### config.mk
export PLATFORM = ihp-sg13g2
export DESIGN_NAME = fetch_unit
export DESIGN_NICKNAME = d
export VERILOG_FILES = /design/src/rtl/fetch_pkg.sv /design/src/rtl/fetch_skid_buffer.sv /design/src/rtl/fetch_unit.sv
export SDC_FILE = /design/constraint.sdc
export NUM_CORES = 1
export LEC_CHECK = 0
export BUFFER_PORTS_ARGS = -buffer_cell sg13g2_buf_2
export CORE_MARGIN = 35
export CORE_UTILIZATION = 59
export DETAILED_ROUTE_END_ITERATION = 8
export PLACE_DENSITY = 0.88
export SKIP_LAST_GASP = 1
export SLEW_MARGIN = 0
export SYNTH_ARGS = -nofsm -noshare
export SYNTH_HDL_FRONTEND = slang
export SYNTH_SLANG_ARGS = --single-unit
### constraint.sdc
create_clock -name Clock -period 2.35 [get_ports Clock]
set_input_delay 0.235 -clock Clock [delete_from_list [all_inputs] [get_ports Clock]]
set_output_delay 0.235 -clock Clock [all_outputs]
set_load 0.01 [all_outputs]
### src/rtl/fetch_pkg.sv
// Shared definitions for the instruction fetch unit: datapath width, FSM states
// and the PC increment step.
package fetch_pkg;

    localparam int N      = 16;
    localparam int PC_INC = 1;

    typedef enum logic [1:0] {
        FETCH = 2'd0,
        HOLD  = 2'd1,
        DRAIN = 2'd2
    } state_t;

endpackage

### src/rtl/fetch_skid_buffer.sv
// One-entry skid register holding an acknowledged instruction while decode stalls.
module fetch_skid_buffer #(
    parameter int N = fetch_pkg::N
) (
    input  logic         Clock,
    input  logic         Reset,
    input  logic         i_load,
    input  logic         i_clear,
    input  logic [N-1:0] i_instr,
    input  logic [N-1:0] i_pc,
    output logic [N-1:0] o_instr,
    output logic [N-1:0] o_pc,
    output logic         o_valid
);

    logic [N-1:0] r_instr;
    logic [N-1:0] r_pc;
    logic         r_valid;

    // NOTE: sequential state uses non-blocking assignments so every register
    // samples pre-edge values, independent of statement order.
    always_ff @(posedge Clock) begin
        if (Reset || i_clear) begin
            r_instr <= '0;
            r_pc    <= '0;
            r_valid <= 1'b0;
        end else if (i_load) begin
            r_instr <= i_instr;
            r_pc    <= i_pc;
            r_valid <= 1'b1;
        end
    end

    assign o_instr = r_instr;
    assign o_pc    = r_pc;
    assign o_valid = r_valid;

endmodule

### src/rtl/fetch_unit.sv
// Instruction fetch stage: drives the PC, talks to instruction memory and fills IF/ID.
// Optional macro FETCH_PERF_COUNT_EN adds saturating fetch/bubble counters.
module fetch_unit #(
    parameter int N = fetch_pkg::N
) (
    input  logic         Clock,
    input  logic         Reset,
    input  logic [N-1:0] PC_out,
    output logic [N-1:0] PC_in,
    output logic         PC_write_data,
    output logic         imem_req,
    output logic [N-1:0] imem_addr,
    input  logic         imem_ack,
    input  logic [N-1:0] imem_rdata,
    input  logic         branch_taken,
    input  logic [N-1:0] branch_target,
    input  logic         stall,
    output logic [N-1:0] IFID_instr,
    output logic [N-1:0] IFID_pc,
    output logic         IFID_valid
`ifdef FETCH_PERF_COUNT_EN
    ,
    output logic [N-1:0] perf_fetch_cnt,
    output logic [N-1:0] perf_bubble_cnt
`endif
);
    import fetch_pkg::*;

    state_t       r_state;
    logic         r_pending;
    logic [N-1:0] r_req_addr;
    logic [N-1:0] r_ifid_instr;
    logic [N-1:0] r_ifid_pc;
    logic         r_ifid_valid;

    logic         w_ack;
    logic         w_ifid_load;
    logic         w_ifid_from_skid;
    logic         w_ifid_bubble;
    logic         w_skid_load;
    logic         w_skid_clear;
    logic         w_skid_valid;
    logic [N-1:0] w_skid_instr;
    logic [N-1:0] w_skid_pc;

    fetch_skid_buffer #(.N(N)) u_skid (
        .Clock   (Clock),
        .Reset   (Reset),
        .i_load  (w_skid_load),
        .i_clear (w_skid_clear),
        .i_instr (imem_rdata),
        .i_pc    (imem_addr),
        .o_instr (w_skid_instr),
        .o_pc    (w_skid_pc),
        .o_valid (w_skid_valid)
    );

    // NOTE: every signal gets a default at the top of always_comb so that no
    // path through the branches below leaves it unassigned and infers a latch.
    always_comb begin
        imem_req         = !Reset && (r_state != HOLD);
        imem_addr        = r_pending ? r_req_addr : PC_out;
        w_ack            = imem_req && imem_ack;
        PC_in            = PC_out + N'(PC_INC);
        PC_write_data    = 1'b0;
        w_ifid_load      = 1'b0;
        w_ifid_from_skid = 1'b0;
        w_ifid_bubble    = 1'b0;
        w_skid_load      = 1'b0;
        w_skid_clear     = 1'b0;
        if (Reset) begin
            PC_write_data = 1'b0;
        end else if (branch_taken) begin
            // A redirect wins over stall and throws away anything fetched so far.
            PC_in         = branch_target;
            PC_write_data = 1'b1;
            w_ifid_bubble = 1'b1;
            w_skid_clear  = 1'b1;
        end else begin
            case (r_state)
                FETCH: begin
                    if (w_ack && stall) begin
                        w_skid_load = 1'b1;
                    end else if (w_ack) begin
                        w_ifid_load   = 1'b1;
                        PC_write_data = 1'b1;
                    end else if (!stall) begin
                        w_ifid_bubble = 1'b1;
                    end
                end
                HOLD: begin
                    if (!stall && w_skid_valid) begin
                        w_ifid_load      = 1'b1;
                        w_ifid_from_skid = 1'b1;
                        PC_write_data    = 1'b1;
                        w_skid_clear     = 1'b1;
                    end
                end
                default: ;
            endcase
        end
    end

    always_ff @(posedge Clock) begin
        if (Reset) begin
            r_state      <= FETCH;
            r_pending    <= 1'b0;
            r_req_addr   <= '0;
            r_ifid_instr <= '0;
            r_ifid_pc    <= '0;
            r_ifid_valid <= 1'b0;
        end else begin
            if (w_ifid_load) begin
                r_ifid_instr <= w_ifid_from_skid ? w_skid_instr : imem_rdata;
                r_ifid_pc    <= w_ifid_from_skid ? w_skid_pc : imem_addr;
                r_ifid_valid <= 1'b1;
            end else if (w_ifid_bubble) begin
                r_ifid_valid <= 1'b0;
            end
            case (r_state)
                FETCH: begin
                    // Keep the issued address stable until memory acknowledges it.
                    if (w_ack) begin
                        r_pending <= 1'b0;
                    end else begin
                        r_pending  <= 1'b1;
                        r_req_addr <= imem_addr;
                    end
                    if (branch_taken) begin
                        r_state <= w_ack ? FETCH : DRAIN;
                    end else if (w_ack && stall) begin
                        r_state <= HOLD;
                    end
                end
                HOLD: begin
                    if (branch_taken || !stall) begin
                        r_state <= FETCH;
                    end
                end
                DRAIN: begin
                    if (w_ack) begin
                        r_pending <= 1'b0;
                        r_state   <= FETCH;
                    end
                end
                default: r_state <= FETCH;
            endcase
        end
    end

    assign IFID_instr = r_ifid_instr;
    assign IFID_pc    = r_ifid_pc;
    assign IFID_valid = r_ifid_valid;

`ifdef FETCH_PERF_COUNT_EN
    logic [N-1:0] r_perf_fetch;
    logic [N-1:0] r_perf_bubble;

    always_ff @(posedge Clock) begin
        if (Reset) begin
            r_perf_fetch  <= '0;
            r_perf_bubble <= '0;
        end else begin
            if (w_ifid_load && (r_perf_fetch != '1)) begin
                r_perf_fetch <= r_perf_fetch + 1'b1;
            end
            if (w_ifid_bubble && (r_perf_bubble != '1)) begin
                r_perf_bubble <= r_perf_bubble + 1'b1;
            end
        end
    end

    assign perf_fetch_cnt  = r_perf_fetch;
    assign perf_bubble_cnt = r_perf_bubble;
`endif

endmodule

---- Word-level counts from Yosys, hierarchy flattened ----
Cells that the tools add are included.
W data, S select, Z words.
storage, ports and cells
  register bits after elaboration ......... 85
  bits in latches ......................... 0
  bits in writable memories ............... 0
  ROM bits ................................ 0
  bits of input ports ..................... 53
  output and inout bits ................... 67
  logic and storage cells ................. 70
  memories ................................ 0
cells by class
  add/subtract/negate cells ............... 1
  multiply operators ...................... 0
  div/mod/pow operators ................... 0
  $lt $le $gt $ge ......................... 0
  equality and inequality tests ........... 6
  shift-type cells ........................ 0
  mux-type cells .......................... 39
  bitwise operators ....................... 1
  reductions and logical operators ........ 14
operators with widths
  operator                 count
  $mux W16                 5
  $mux W1                  26
  $add A16 B1 Y16 const B  1
  $mux W2                  5
  $pmux W2 S3              1
  $logic_and A1 B1 Y1      4
  $ne A2 B2 Y1 const B     2
  $pmux W1 S2              2
  $reduce_and A2 Y1        2
  $reduce_bool A2 Y1       2
  $ne A3 B3 Y1 const B     1
  $reduce_and A3 Y1        1
  $eq A2 B1 Y1 const B     1
  $eq A2 B2 Y1 const B     1
  $logic_not A1 Y1         2
  $logic_not A2 Y1         1
  $logic_or A1 B1 Y1       2
  $ne A2 B1 Y1 const B     1
  $not A1 Y1               1

---- Logic depth before layout (Yosys ltp) ----
Gate-level depths: netlist of run 1.
  depth in word-level cells ............... 10
  gate-level depth with buffers ........... 8
  depth with buffers taken out ............ 5

---- Cells and area by module ----
From an unflattened synthesis of run 1, not the netlist that was laid out.
second synthesis, totals
  cell total of the unflattened synthesis .. 550
  area total of the unflattened synthesis .. 8841.6 um^2
by module, submodules not included
  module             instances  cells each  area each (um^2)  seq. area each (um^2)
  fetch_unit         1          406         5965.7            2547.4
  fetch_skid_buffer  1          144         2875.8            1616.6

---- Least setup slack after synthesis of run 1 ----
Ideal clock, no wire load.
  kind .................................... input to output
  start point ............................. input PC_out[1]
  end point ............................... output PC_in[15]
  data arrival time ....................... 1037 ps
  data required time ...................... 2115 ps
  path slack .............................. 1078 ps
  stages .................................. 6
  path buffers ............................ 1
  path through ............................ buf_8 -> nand4_1 -> nor4_2 -> nand4_1 -> xor2_1 -> a21oi_2
between the ends
  word-level cells in the longest chain between the ends .. 3
ends and longest elaborated chain
  element              RTL line          source
  start, declared      fetch_unit.sv:8   input logic [N-1:0] PC_out,
  $add A16 B1 Y16 (*)  fetch_unit.sv:64  PC_in = PC_out + N'(PC_INC);
  $mux W16             fetch_unit.sv:73  end else if (branch_taken) begin
  $mux W16 (*)         fetch_unit.sv:71  if (Reset) begin
  end, declared        fetch_unit.sv:9   output logic [N-1:0] PC_in,
Mark *: on every way between the ends. The rest lies on a longest branch, timed or not.

---- Worst setup path after layout of run 1 ----
  start point ............................. register r_pending
  end point ............................... output imem_addr[11]
between the ends
  word-level cells in the longest chain between the ends .. 1
ends and longest elaborated chain
  element                 RTL line           source
  start, declared         fetch_unit.sv:30   logic r_pending;
  start signal, assigned  fetch_unit.sv:107  r_pending <= 1'b0;
  start signal, assigned  fetch_unit.sv:124  r_pending <= 1'b0;
  start signal, assigned  fetch_unit.sv:126  r_pending <= 1'b1;
  $mux W16                fetch_unit.sv:62   imem_addr = r_pending ? r_req_addr : PC_out;
  end, declared           fetch_unit.sv:12   output logic [N-1:0] imem_addr,
No other way between the ends.

==> metrics.csv, run 1 <==
stage,metric,value,unit
timing,max-fanout violation count,1,
placed_design,DPL Wire Length,16300,um
die,Top Ports,120,
grt,total gr overflow,0,
pwr,clock power share,0.280,
synthesis,mean post-synth cell area,16.1,sq um
pwr,Sw Share,0.180,
clock_network,Root Buffer,buf_4,
routing,Wirelength per Cell,26.2,um
synthesis,dominant cell type by area after synthesis,dfrbpq_1,
synthesis,Synth area leaders,"dfrbpq_1 (50%), nor2_1 (10%), mux2_1 (10%)",
routing,post-detailed-routing wire length,19800,um
pwr,Reg power frac,0.623,
grt,Global Route Usage Sum,0.0736,
worst_setup_path,CP Capture Type,output pin,
timing,unrepaired setup endpoints after global routing,no,
pwr,VDD IR max,7170,uV
synthesis,xor/xnor share of the synthesized area,0.0261,
clock_network,Post-CTS Setup Repair Bufs,0,
final_layout,Layout Area Growth over Synthesis,24.2,%
grt,first-pass GRT wire length,30100,um
synthesis,Synth Warn #,1,
outcome,status,"finished, violations left",
min_path,Hold Crit Class,in -> reg,
final_layout,post-route cell area,10400,sq um
final_layout,Multi-input gate area,3710,sq um
timing,FMAX,596,MHz
synthesis,Yosys top cell area share,0.499,
worst_setup_path,Crit Path Max Fanout,8,
synthesis,largest family of logic cells by synthesized area,simple AND/OR/NAND/NOR gates,
final_layout,Final Non-Filler Cells,753,
run,Max-Cap Viols,0,
die,Die ar.,35700,sq um
outcome,failing checks,max-fanout violations,
synthesis,sequential-to-total area share from yosys stat,0.499,
final_layout,area occupied by registers,4160,sq um
die,effective utilization at floorplan,0.621,
pwr,Sw Pwr,0.587,mW
routing,TritonRoute pass-1 iters,4,
timing,minimum clock period after layout,1.68,ns
routing,vias,4236,
clock_network,CTS H-tree lvls,4,
final_layout,Filler Cell Count,605,
pwr,Internal,2.68,mW
grt,vias in the first global route,4183,
clock_network,CTS sink count,85,
clock_network,# resized after CTS,0,
timing,hold slack,0.0796,ns
timing,Max-slew headroom,0.812,
routing,Metal4 wire len,736,um
clock_network,Bufs on Longest Clock Path,2,
clock_network,CTS tree,built,
worst_setup_path,Crit Path Class,reg -> out,
final_layout,share of cells above drive strength 1,0.187,
clock_network,clk slew on worst S/H paths,0.04,ns
pwr,Cell Pwr Density,315,nW/um^2
timing,final setup fails,0,
clock_network,CTS Buf Count,17,
die,Die Span X,189,um
synthesis,post-synthesis mux area share,0.105,
timing,fin worst setup slack,0.672,ns
synthesis,Compound-Gate Fraction of Synth Area,0.0582,
synthesis,number of synthesized register bits,85,
routing,Metal2 WL,11800,um
pwr,total power,3.26,mW
worst_setup_path,"Arr. time, crit path",1.44,ns
grt,largest net degree at the start of global routing,17,
pwr,LEAKAGE,248,nW
clock_network,CTS hold repair buffers,0,
timing,Pins Over Slew Limit,0,
pwr,Comb pwr share,0.097,
grt,initial antenna violation count,0,
timing,Setup TNS Final,0,ns
routing,Detail Route Metal3 WL,7220,um
timing,Worst Tran Pin Value,0.472,ns
synthesis,simple-gate area share of the yosys netlist,0.255,
die,Die Span Y,189,um
worst_setup_path,Worst Setup Start Kind,flop,
synthesis,Synth cell types,26,
routing,Residual DRC,0,
routing,Vias/cell,5.63,
final_layout,ant diodes,0,
worst_setup_path,Critical Path RT,2.12,ns
routing,Antenna Nets Post-Route,0,
die,std cell rows,30,
timing,Clock Skews,0.00330,ns
die,# Taps,0,
synthesis,cell area after synthesis,8350,sq um
placed_design,dpl ws,0.647,ns
timing,final period utilization,0.714,
clock_network,Worst-Skew Late Latency,0.34,ns
final_layout,Final Core Density,0.772,
placed_design,IO buf count,119,
placed_design,Final Wtd Congestion,0.533,
routing,violation count after the first detailed-routing iteration,182,
final_layout,Final nets,797,
synthesis,Gate Count Post-Synth,518,
timing,Final Hold Fails,0,
placed_design,Placed Area,9920,sq um
die,core area,13400,sq um
placed_design,Inst Count DP,725,
power groups by stage:
stage	clock network (mW)	logic, mW	registers, mW
3_3_place_gp	0	0.304	2.05
5_1_grt	0.978	0.351	2.03
3_5_place_dp	0	0.314	2.05
6_report	0.912	0.317	2.03
2_1_floorplan	0	0.182	2.05
4_1_cts	0.925	0.316	2.03
state kept, by name, summed over array words and instances (netlist names):
signal          flops
r_pending           1
u_skid.o_pc        16
IFID_instr         16
IFID_pc            16
u_skid.o_instr     16
u_skid.o_valid      1
r_state             2
r_req_addr         16
IFID_valid          1
critical path, stage by stage (launching register included):
cell and delay [ns]:
dfrbpq_1 0.28, buf_1 0.24, buf_1 0.22, mux2_1 0.26, buf_2 0.12
metal layers:
metal	track usage	vias up	share of wire
Metal5	0	-	0
Metal4	0.000963	0	0.037
Metal3	0.0972	125	0.37
Metal2	0.208	1961	0.60
Metal1	-	2150	-
final timing paths:
| kind | slack [ns] | startpoint | end | cells past startpoint |
|---|---|---|---|---|
| max | 0.67 | r_pending | imem_addr[11] | 4 |
| max reg2reg | 0.68 | r_state[0] | IFID_pc[11] | 6 |
| min | 0.08 | imem_rdata[4] | u_skid.o_instr[4] | 3 |
| min reg2reg | 0.29 | IFID_pc[8] | IFID_pc[8] | 2 |
final cells by class:
| type | instances | share of cell area |
|---|---|---|
| repair buffers | 164 | 0.136 |
| clock buffers | 17 | 0.0378 |
| multi-input cells | 386 | 0.357 |
| inverters | 5 | 0.00262 |
| clock inverters | 11 | 0.00577 |
| tie cells | 85 | 0.0595 |
| flip-flops and latches | 85 | 0.401 |
cell families (layout without fill, tap and decap cells):
family,after synthesis,count (layout)
and+or+nand+nor,270,270
xor gates and xnor gates,15,15
AOI/OAI and AO/OA,53,53
other,1,85
DFF,85,85
muxes,48,48
buffers and inverters,46,197
placed cells by master (no fill, tap or decap), drive strengths merged:
cell    synthesis  final
xor2            6      6
nand4           6      6
and2            2      2
nand2          76     76
nor2b           3      3
inv             5     16
dfrbpq         85     85
nor3           51     51
xnor2           9      9
nand3           5      5
tiehi           1     85
o21ai           4      4
nor4            1      1
a21oi          49     49
mux2           48     48
nor2          122    122
and4            2      2
buf            41    181
nand2b          2      2
Yosys cell counts (all sizes together):
library cell and number:
nor2 122, dfrbpq 85, nand2 76, nor3 51
a21oi 49, mux2 48, buf 41, xnor2 9
nand4 6, xor2 6, inv 5, nand3 5
o21ai 4, nor2b 3, and2 2, and4 2
nand2b 2, nor4 1, tiehi 1
Note: power is estimated with default switching activity, not from simulation.
==> run 2, diff against run 1 <==
Settings changed: ABC_AREA set to 1, CORE_UTILIZATION 59 to 54, PLACE_DENSITY 0.88 to 0.82.
Clock period 2.35 ns to 1.7 ns, I/O delays scaled along.
==> metrics.csv, run 2 <==
stage,metric,value,unit,change
outcome,status,"finished, violations left",,
outcome,failing checks,max-fanout violations,,
pwr,VDD IR max,8520,uV,+19%
worst_setup_path,CP Buf/Inv Count,2,,-1
run,Max-Cap Viols,0,,unchanged
timing,Setup TNS Final,0,ns,unchanged
clock_network,Worst-Skew Late Latency,0.33,ns,about the same
synthesis,Synth area leaders,"dfrbpq_1 (51%), a21oi_1 (15%), o21ai_1 (10%)",,
worst_setup_path,CP max-delay cell,nand4_1,,
timing,Worst Tran Pin Value,0.239,ns,-0.233 ns
grt,largest net degree at the start of global routing,17,,unchanged
grt,total gr overflow,0,,unchanged
worst_setup_path,"Arr. time, crit path",1.50,ns,+0.06 ns
worst_setup_path,r2r setup slk,0.18,ns,-0.50 ns
die,Die ar.,37100,sq um,+4.0%
synthesis,mean post-synth cell area,14.1,sq um,-13%
routing,post-detailed-routing wire length,20000,um,+1.3%
synthesis,most frequent cell after synthesis,a21oi_1,,
routing,Antenna Nets Post-Route,0,,unchanged
die,# Taps,0,,unchanged
final_layout,most frequent cells in the layout,"a21oi_1 (137), buf_2 (124), inv_1 (114)",,
routing,Wirelength per Cell,23.7,um,-9.6%
worst_setup_path,Crit Path Max Fanout,4,,-4
clock_network,CTS H-tree lvls,4,,unchanged
clock_network,CTS tree,built,,
synthesis,dominant cell type by area after synthesis,dfrbpq_1,,
pwr,Internal,3.69,mW,+38%
timing,final setup fails,0,,unchanged
min_path,Hold Crit Class,in -> reg,,
die,Die Span X,193,um,+2.0%
die,std cell rows,31,,+3.3%
worst_setup_path,Worst Setup Start Kind,input pin,,
routing,vias,4525,,+6.8%
pwr,Sw Share,0.185,,+0.00510
routing,TritonRoute pass-1 iters,5,,+1
worst_setup_path,CP Cell Sequence,buf_8 > nand2_2 > nor3_2 > nand4_1 > nor3_2 > nand4_1 > nor3_2 > nand2_1 > nand2_1 > nand3_1 > nand2_1 > buf_2,,
synthesis,Synth cell types,21,,-19%
grt,initial antenna violation count,0,,unchanged
synthesis,sequential-to-total area share from yosys stat,0.512,,+0.0136
clock_network,Root Buffer,buf_4,,
worst_setup_path,CP Capture Type,output pin,,
placed_design,Placed Area,9990,sq um,+0.66%
final_layout,Layout Area Growth over Synthesis,30.7,%,
placed_design,IO buf count,119,,unchanged
pwr,clock power share,0.280,,about the same
final_layout,Final nets,888,,+11%
die,Die Span Y,193,um,+2.0%
timing,FMAX,598,MHz,
timing,Final Hold Fails,0,,unchanged
synthesis,Gate Count Post-Synth,578,,+12%
grt,vias in the first global route,4368,,+4.4%
grt,Global Route Usage Sum,0.0706,,-0.00302
worst_setup_path,Crit path max-delay family,simple AND/OR/NAND/NOR gates,,
pwr,Reg power frac,0.621,,-0.002
routing,violation count after the first detailed-routing iteration,273,,+50%
placed_design,Final Wtd Congestion,0.525,,-1.4%
timing,hold slack,0.0488,ns,-0.0307 ns
worst_setup_path,Crit Path Class,in -> out,,
routing,Residual DRC,0,,unchanged
timing,Pins Over Slew Limit,0,,unchanged
timing,Clock Skews,0.00335,ns,+0.0000432 ns
final_layout,ant diodes,0,,unchanged
final_layout,post-route cell area,10600,sq um,+2.4%
timing,Max-slew headroom,0.905,,+0.0930
pwr,Comb pwr share,0.099,,+0.002
final_layout,"commonest non-fill, non-tap cell in the layout",a21oi_1,,
timing,final period utilization,0.984,,
synthesis,cell area after synthesis,8130,sq um,-2.7%
pwr,LEAKAGE,288,nW,+16%
worst_setup_path,Critical Path RT,1.53,ns,-0.59 ns
clock_network,CTS Buf Count,17,,unchanged
die,effective utilization at floorplan,0.567,,-0.0543
synthesis,number of synthesized register bits,85,,unchanged
die,core area,14300,sq um,+6.7%
synthesis,Commonest cells post-synth,"a21oi_1 (138), inv_1 (104), o21ai_1 (90)",,
grt,first-pass GRT wire length,29600,um,-1.6%
synthesis,Yosys top cell area share,0.512,,+0.0136
pwr,Sw Pwr,0.838,mW,+43%
die,Top Ports,120,,unchanged
clock_network,clk slew on worst S/H paths,0.04,ns,about the same
synthesis,Synth Warn #,1,,unchanged
clock_network,Bufs on Longest Clock Path,2,,unchanged
synthesis,dominant synthesized flop cell,dfrbpq_1,,
final_layout,share of cells above drive strength 1,0.179,,-0.00834
timing,unrepaired setup endpoints after global routing,yes,,
final_layout,Final Core Density,0.741,,-0.0310
timing,max-fanout violation count,1,,unchanged
timing,minimum clock period after layout,1.67,ns,
pwr,Cell Pwr Density,426,nW/um^2,+36%
placed_design,DPL Wire Length,16500,um,+1.4%
routing,Vias/cell,5.36,,-4.7%
clock_network,CTS sink count,85,,unchanged
worst_setup_path,max incr delay on CP,0.20,ns,-0.08 ns
-- run 2: cell count changes in the layout (fill, tap and decap cells not counted), moves of 5 or more --
cell | previous run | this run
inv_1 | 16 | 114
a21oi_1 | 48 | 137
o21ai_1 | 4 | 90
nor2_1 | 120 | 38
nor3_1 | 51 | 3
mux2_1 | 47 | 0
nand2_1 | 76 | 35
buf_1 | 45 | 64
nor2b_1 | 3 | 18
xnor2_1 | 9 | 3
buf_2 | 119 | 124
xor2_1 | 6 | 1
-- run 2: path summary, 6_finish.rpt --
| kind | end | depth (start not counted) | startpoint |
|---|---|---|---|
| setup / recovery | PC_in[15] | 12 | PC_out[1] |
| hold / removal | u_skid.o_instr[10] | 3 | imem_rdata[10] |
| setup reg to reg | IFID_instr[14] | 13 | r_state[0] |
| hold reg to reg | u_skid.o_pc[10] | 2 | u_skid.o_pc[10] |
-- run 2: area by class of cell --
type / instances / area, sq um
Sequential cell: 85 / 4160
Fill cell: 704 / 3720
Multi-Input combinational cell: 348 / 3100
Timing Repair Buffer: 194 / 1720
Tie cell: 85 / 617
Inverter: 104 / 568
Clock buffer: 17 / 392
Clock inverter: 11 / 59.9
-- run 2: cells by family (layout without fill, tap and decap cells) --
group,Yosys count,count (layout),synth area share
AO/OA/AOI/OAI,233,233,0.263
XOR/XNOR,4,4,0.00714
buffers and inverters,144,326,0.106
flip-flops,85,85,0.512
other,1,85,0.000893
AND/OR/NAND/NOR,111,111,0.111
-- run 2: worst min-delay path: cells and delay by family --
family,cells,cell delay (ns)
AO/OA/AOI/OAI,2,0.11
buffers and inverters,1,0.06
-- run 2: per-layer routing --
layer	GRT usage	vias to the layer above	wire (um)
Metal4	0.000946	0	893
Metal3	0.0988	137	7490
Metal5	0	-	0
Metal1	-	2382	-
Metal2	0.193	2006	11600
-- run 2: power by group through the flow --
stage | sequential, mW | combinational, mW | clock, mW
floorplan | 2.84 | 0.237 | 0
global placement | 2.84 | 0.415 | 0
detailed placement | 2.84 | 0.430 | 0
CTS | 2.81 | 0.437 | 1.30
global route | 2.81 | 0.501 | 1.38
finish | 2.81 | 0.448 | 1.27
-- run 2: what timing repair did --
action,in CTS,in global routing
setup buffers,1,7
hold buffers,3,0
pin swaps,1,7
endpoints found under the setup margin,1,20
hold endpoints to repair,2,0
gates resized for setup,0,12
-- run 2: stage by stage --
stage	setup WS, ns	total power, mW	std cells
finish	0.0280	4.53	844
global route	-0.0611	4.70	844
global placement	0.123	3.25	805
CTS	0.0686	4.54	837
floorplan	0.262	3.07	662
detailed placement	0.00113	3.27	805
==> run 3, diff against run 2 <==
==> constraint.sdc (replaced) <==
create_clock -name Clock -period 1.7 [get_ports Clock]
set_input_delay 0.425 -clock Clock [delete_from_list [all_inputs] [get_ports Clock]]
set_output_delay 0.425 -clock Clock [all_outputs]
set_load 0.01 [all_outputs]
==> metrics.csv, run 3 (synthesis gave the netlist of run 2 again) <==
stage,metric,value,unit,change
outcome,status,"finished, violations left",,
outcome,failing checks,"max-fanout violations, negative setup slack",,
grt,vias in the first global route,4452,,+1.9%
grt,first-pass GRT wire length,30400,um,+2.4%
pwr,LEAKAGE,283,nW,-1.8%
clock_network,CTS H-tree lvls,4,,unchanged
die,std cell rows,31,,unchanged
worst_setup_path,CP max-delay cell,nand4_1,,
worst_setup_path,CP Cell Sequence,buf_2 > inv_2 > nor3_2 > nand4_1 > nor3_2 > nand4_1 > buf_2 > inv_2 > a21oi_2 > o21ai_1 > nor2b_2 > buf_2,,
worst_setup_path,Critical Path RT,1.27,ns,-0.26 ns
routing,Vias/cell,5.31,,-1.0%
worst_setup_path,"Arr. time, crit path",1.66,ns,+0.16 ns
die,Die Span Y,193,um,unchanged
routing,Metal2 WL,11900,um,+2.5%
worst_setup_path,CP Buf/Inv Count,5,,+3
timing,unrepaired setup endpoints after global routing,yes,,
routing,violation count after the first detailed-routing iteration,258,,-5.5%
clock_network,CTS Buf Count,17,,unchanged
worst_setup_path,CP Capture Type,output pin,,
grt,Global Route Usage Sum,0.0724,,+0.00184
pwr,Cell Pwr Density,412,nW/um^2,-3.2%
timing,final setup fails,9,,+9
timing,Pins Over Slew Limit,0,,unchanged
worst_setup_path,Crit Path Max Fanout,2,,-2
timing,FMAX,480,MHz,-20%
die,core area,14300,sq um,unchanged
run,Max-Cap Viols,0,,unchanged
timing,Clock Skews,0.00503,ns,+0.00169 ns
clock_network,Bufs on Longest Clock Path,2,,unchanged
timing,max-fanout violation count,1,,unchanged
clock_network,CTS sink count,85,,unchanged
placed_design,DPL Wire Length,16900,um,+2.1%
final_layout,Layout Area Growth over Synthesis,35.4,%,
worst_setup_path,Crit path max-delay family,simple AND/OR/NAND/NOR gates,,
routing,Antenna Nets Post-Route,0,,unchanged
die,# Taps,0,,unchanged
timing,Setup TNS Final,-2.28,ns,-2.28 ns
final_layout,ant diodes,0,,unchanged
worst_setup_path,Worst Setup Start Kind,input pin,,
routing,Detail Route Metal3 WL,7730,um,+3.3%
worst_setup_path,Crit Path Class,in -> out,,
grt,initial antenna violation count,0,,unchanged
die,Die Span X,193,um,unchanged
min_path,Hold Crit Class,in -> reg,,
worst_setup_path,Crit path top cell by count,buf_2,,
final_layout,Final nets,914,,+2.9%
timing,final period utilization,1.23,,+0.243
clock_network,CTS tree,built,,
final_layout,Filler Cell Count,629,,-11%
timing,Max-slew headroom,0.919,,+0.0144
placed_design,Final Wtd Congestion,0.535,,+1.9%
clock_network,clk slew on worst S/H paths,0.04,ns,about the same
routing,Residual DRC,0,,unchanged
final_layout,most frequent cells in the layout,"a21oi_1 (135), buf_2 (131), inv_1 (109)",,
timing,fin worst setup slack,-0.385,ns,-0.413 ns
placed_design,IO buf count,119,,unchanged
final_layout,share of cells above drive strength 1,0.211,,+0.0326
timing,hold slack,0.267,ns,+0.218 ns
routing,Metal4 wire len,893,um,unchanged
worst_setup_path,r2r setup slk,0.28,ns,+0.10 ns
routing,Wirelength per Cell,23.6,um,-0.39%
die,Top Ports,120,,unchanged
final_layout,"commonest non-fill, non-tap cell in the layout",a21oi_1,,
clock_network,Root Buffer,buf_4,,
timing,Final Hold Fails,0,,unchanged
routing,TritonRoute pass-1 iters,5,,unchanged
grt,largest net degree at the start of global routing,17,,unchanged
die,Die ar.,37100,sq um,unchanged
timing,minimum clock period after layout,2.09,ns,+0.413 ns
pwr,VDD IR max,9370,uV,+9.9%
timing,Worst Tran Pin Value,0.203,ns,-0.0361 ns
routing,vias,4617,,+2.0%
routing,post-detailed-routing wire length,20500,um,+2.7%
worst_setup_path,max incr delay on CP,0.18,ns,-0.02 ns
clock_network,Worst-Skew Late Latency,0.33,ns,about the same
final_layout,Final Core Density,0.767,,+0.0264
grt,total gr overflow,0,,unchanged
die,effective utilization at floorplan,0.567,,unchanged
[run 3: cell count changes in the layout (fill, tap and decap cells not counted), sizes merged]
cell,previous run,this run
buf,208,237
dlygate4sd3,3,0
[run 3: final cells by class]
type	instances	area [sq um]	share of cell area
clock inverters	11	59.9	0.00544
clock buffers	17	392	0.0356
flip-flops and latches	85	4170	0.379
inverters	104	581	0.0528
tie cells	85	617	0.0561
multi-input cells	348	3140	0.285
repair buffers	220	2040	0.186
[run 3: path summary, 6_finish.rpt]
| check | startpoint | depth (start not counted) | end |
|---|---|---|---|
| worst min-delay path | imem_ack | 2 | r_pending |
| worst max register to register | r_state[0] | 10 | IFID_instr[15] |
| worst max-delay path | PC_out[3] | 12 | PC_in[13] |
| worst min register to register | u_skid.o_instr[9] | 2 | u_skid.o_instr[9] |
[run 3: metrics by stage]
| step | power, mW | cells | area, sq um | worst slack [ns] |
|---|---|---|---|---|
| finish | 4.54 | 870 | 11000 | -0.385 |
| global route | 4.70 | 870 | 11000 | -0.505 |
| CTS | 4.55 | 862 | 10900 | -0.392 |
| detailed placement | 3.29 | 823 | 10300 | -0.435 |
| global placement | 3.27 | 823 | 10300 | -0.287 |
| floorplan | 3.07 | 662 | 8750 | -0.247 |
[run 3: worst reg2reg max path, delay by kind of cell (launching register included)]
kind / cells / stage delay [ns]
AOI/OAI and AO/OA: 3 / 0.29
buffers and inverters: 4 / 0.42
DFF: 1 / 0.20
and+or+nand+nor: 3 / 0.37
[run 3: power by group]
| group | switching (mW) | internal, mW | total [mW] |
|---|---|---|---|
| Combinational | 0.283 | 0.184 | 0.466 |
| Sequential | 0.0238 | 2.79 | 2.81 |
| Clock | 0.528 | 0.728 | 1.26 |
| Total | 0.834 | 3.70 | 4.54 |
[run 3: routing by layer]
| layer | vias to the layer above | GRT usage | part of all wire |
|---|---|---|---|
| Metal1 | 2437 | - | - |
| Metal5 | - | 0 | 0 |
| Metal2 | 2034 | 0.198 | 0.58 |
| Metal4 | 0 | 0 | 0.043 |
| Metal3 | 146 | 0.102 | 0.38 |
[run 3: repair_timing]
action,CTS,global route
pin swaps,6,5
hold buffers,0,0
cloned,0,0
resized for setup,8,22
setup buffers,12,10
setup endpoints to repair,19,22
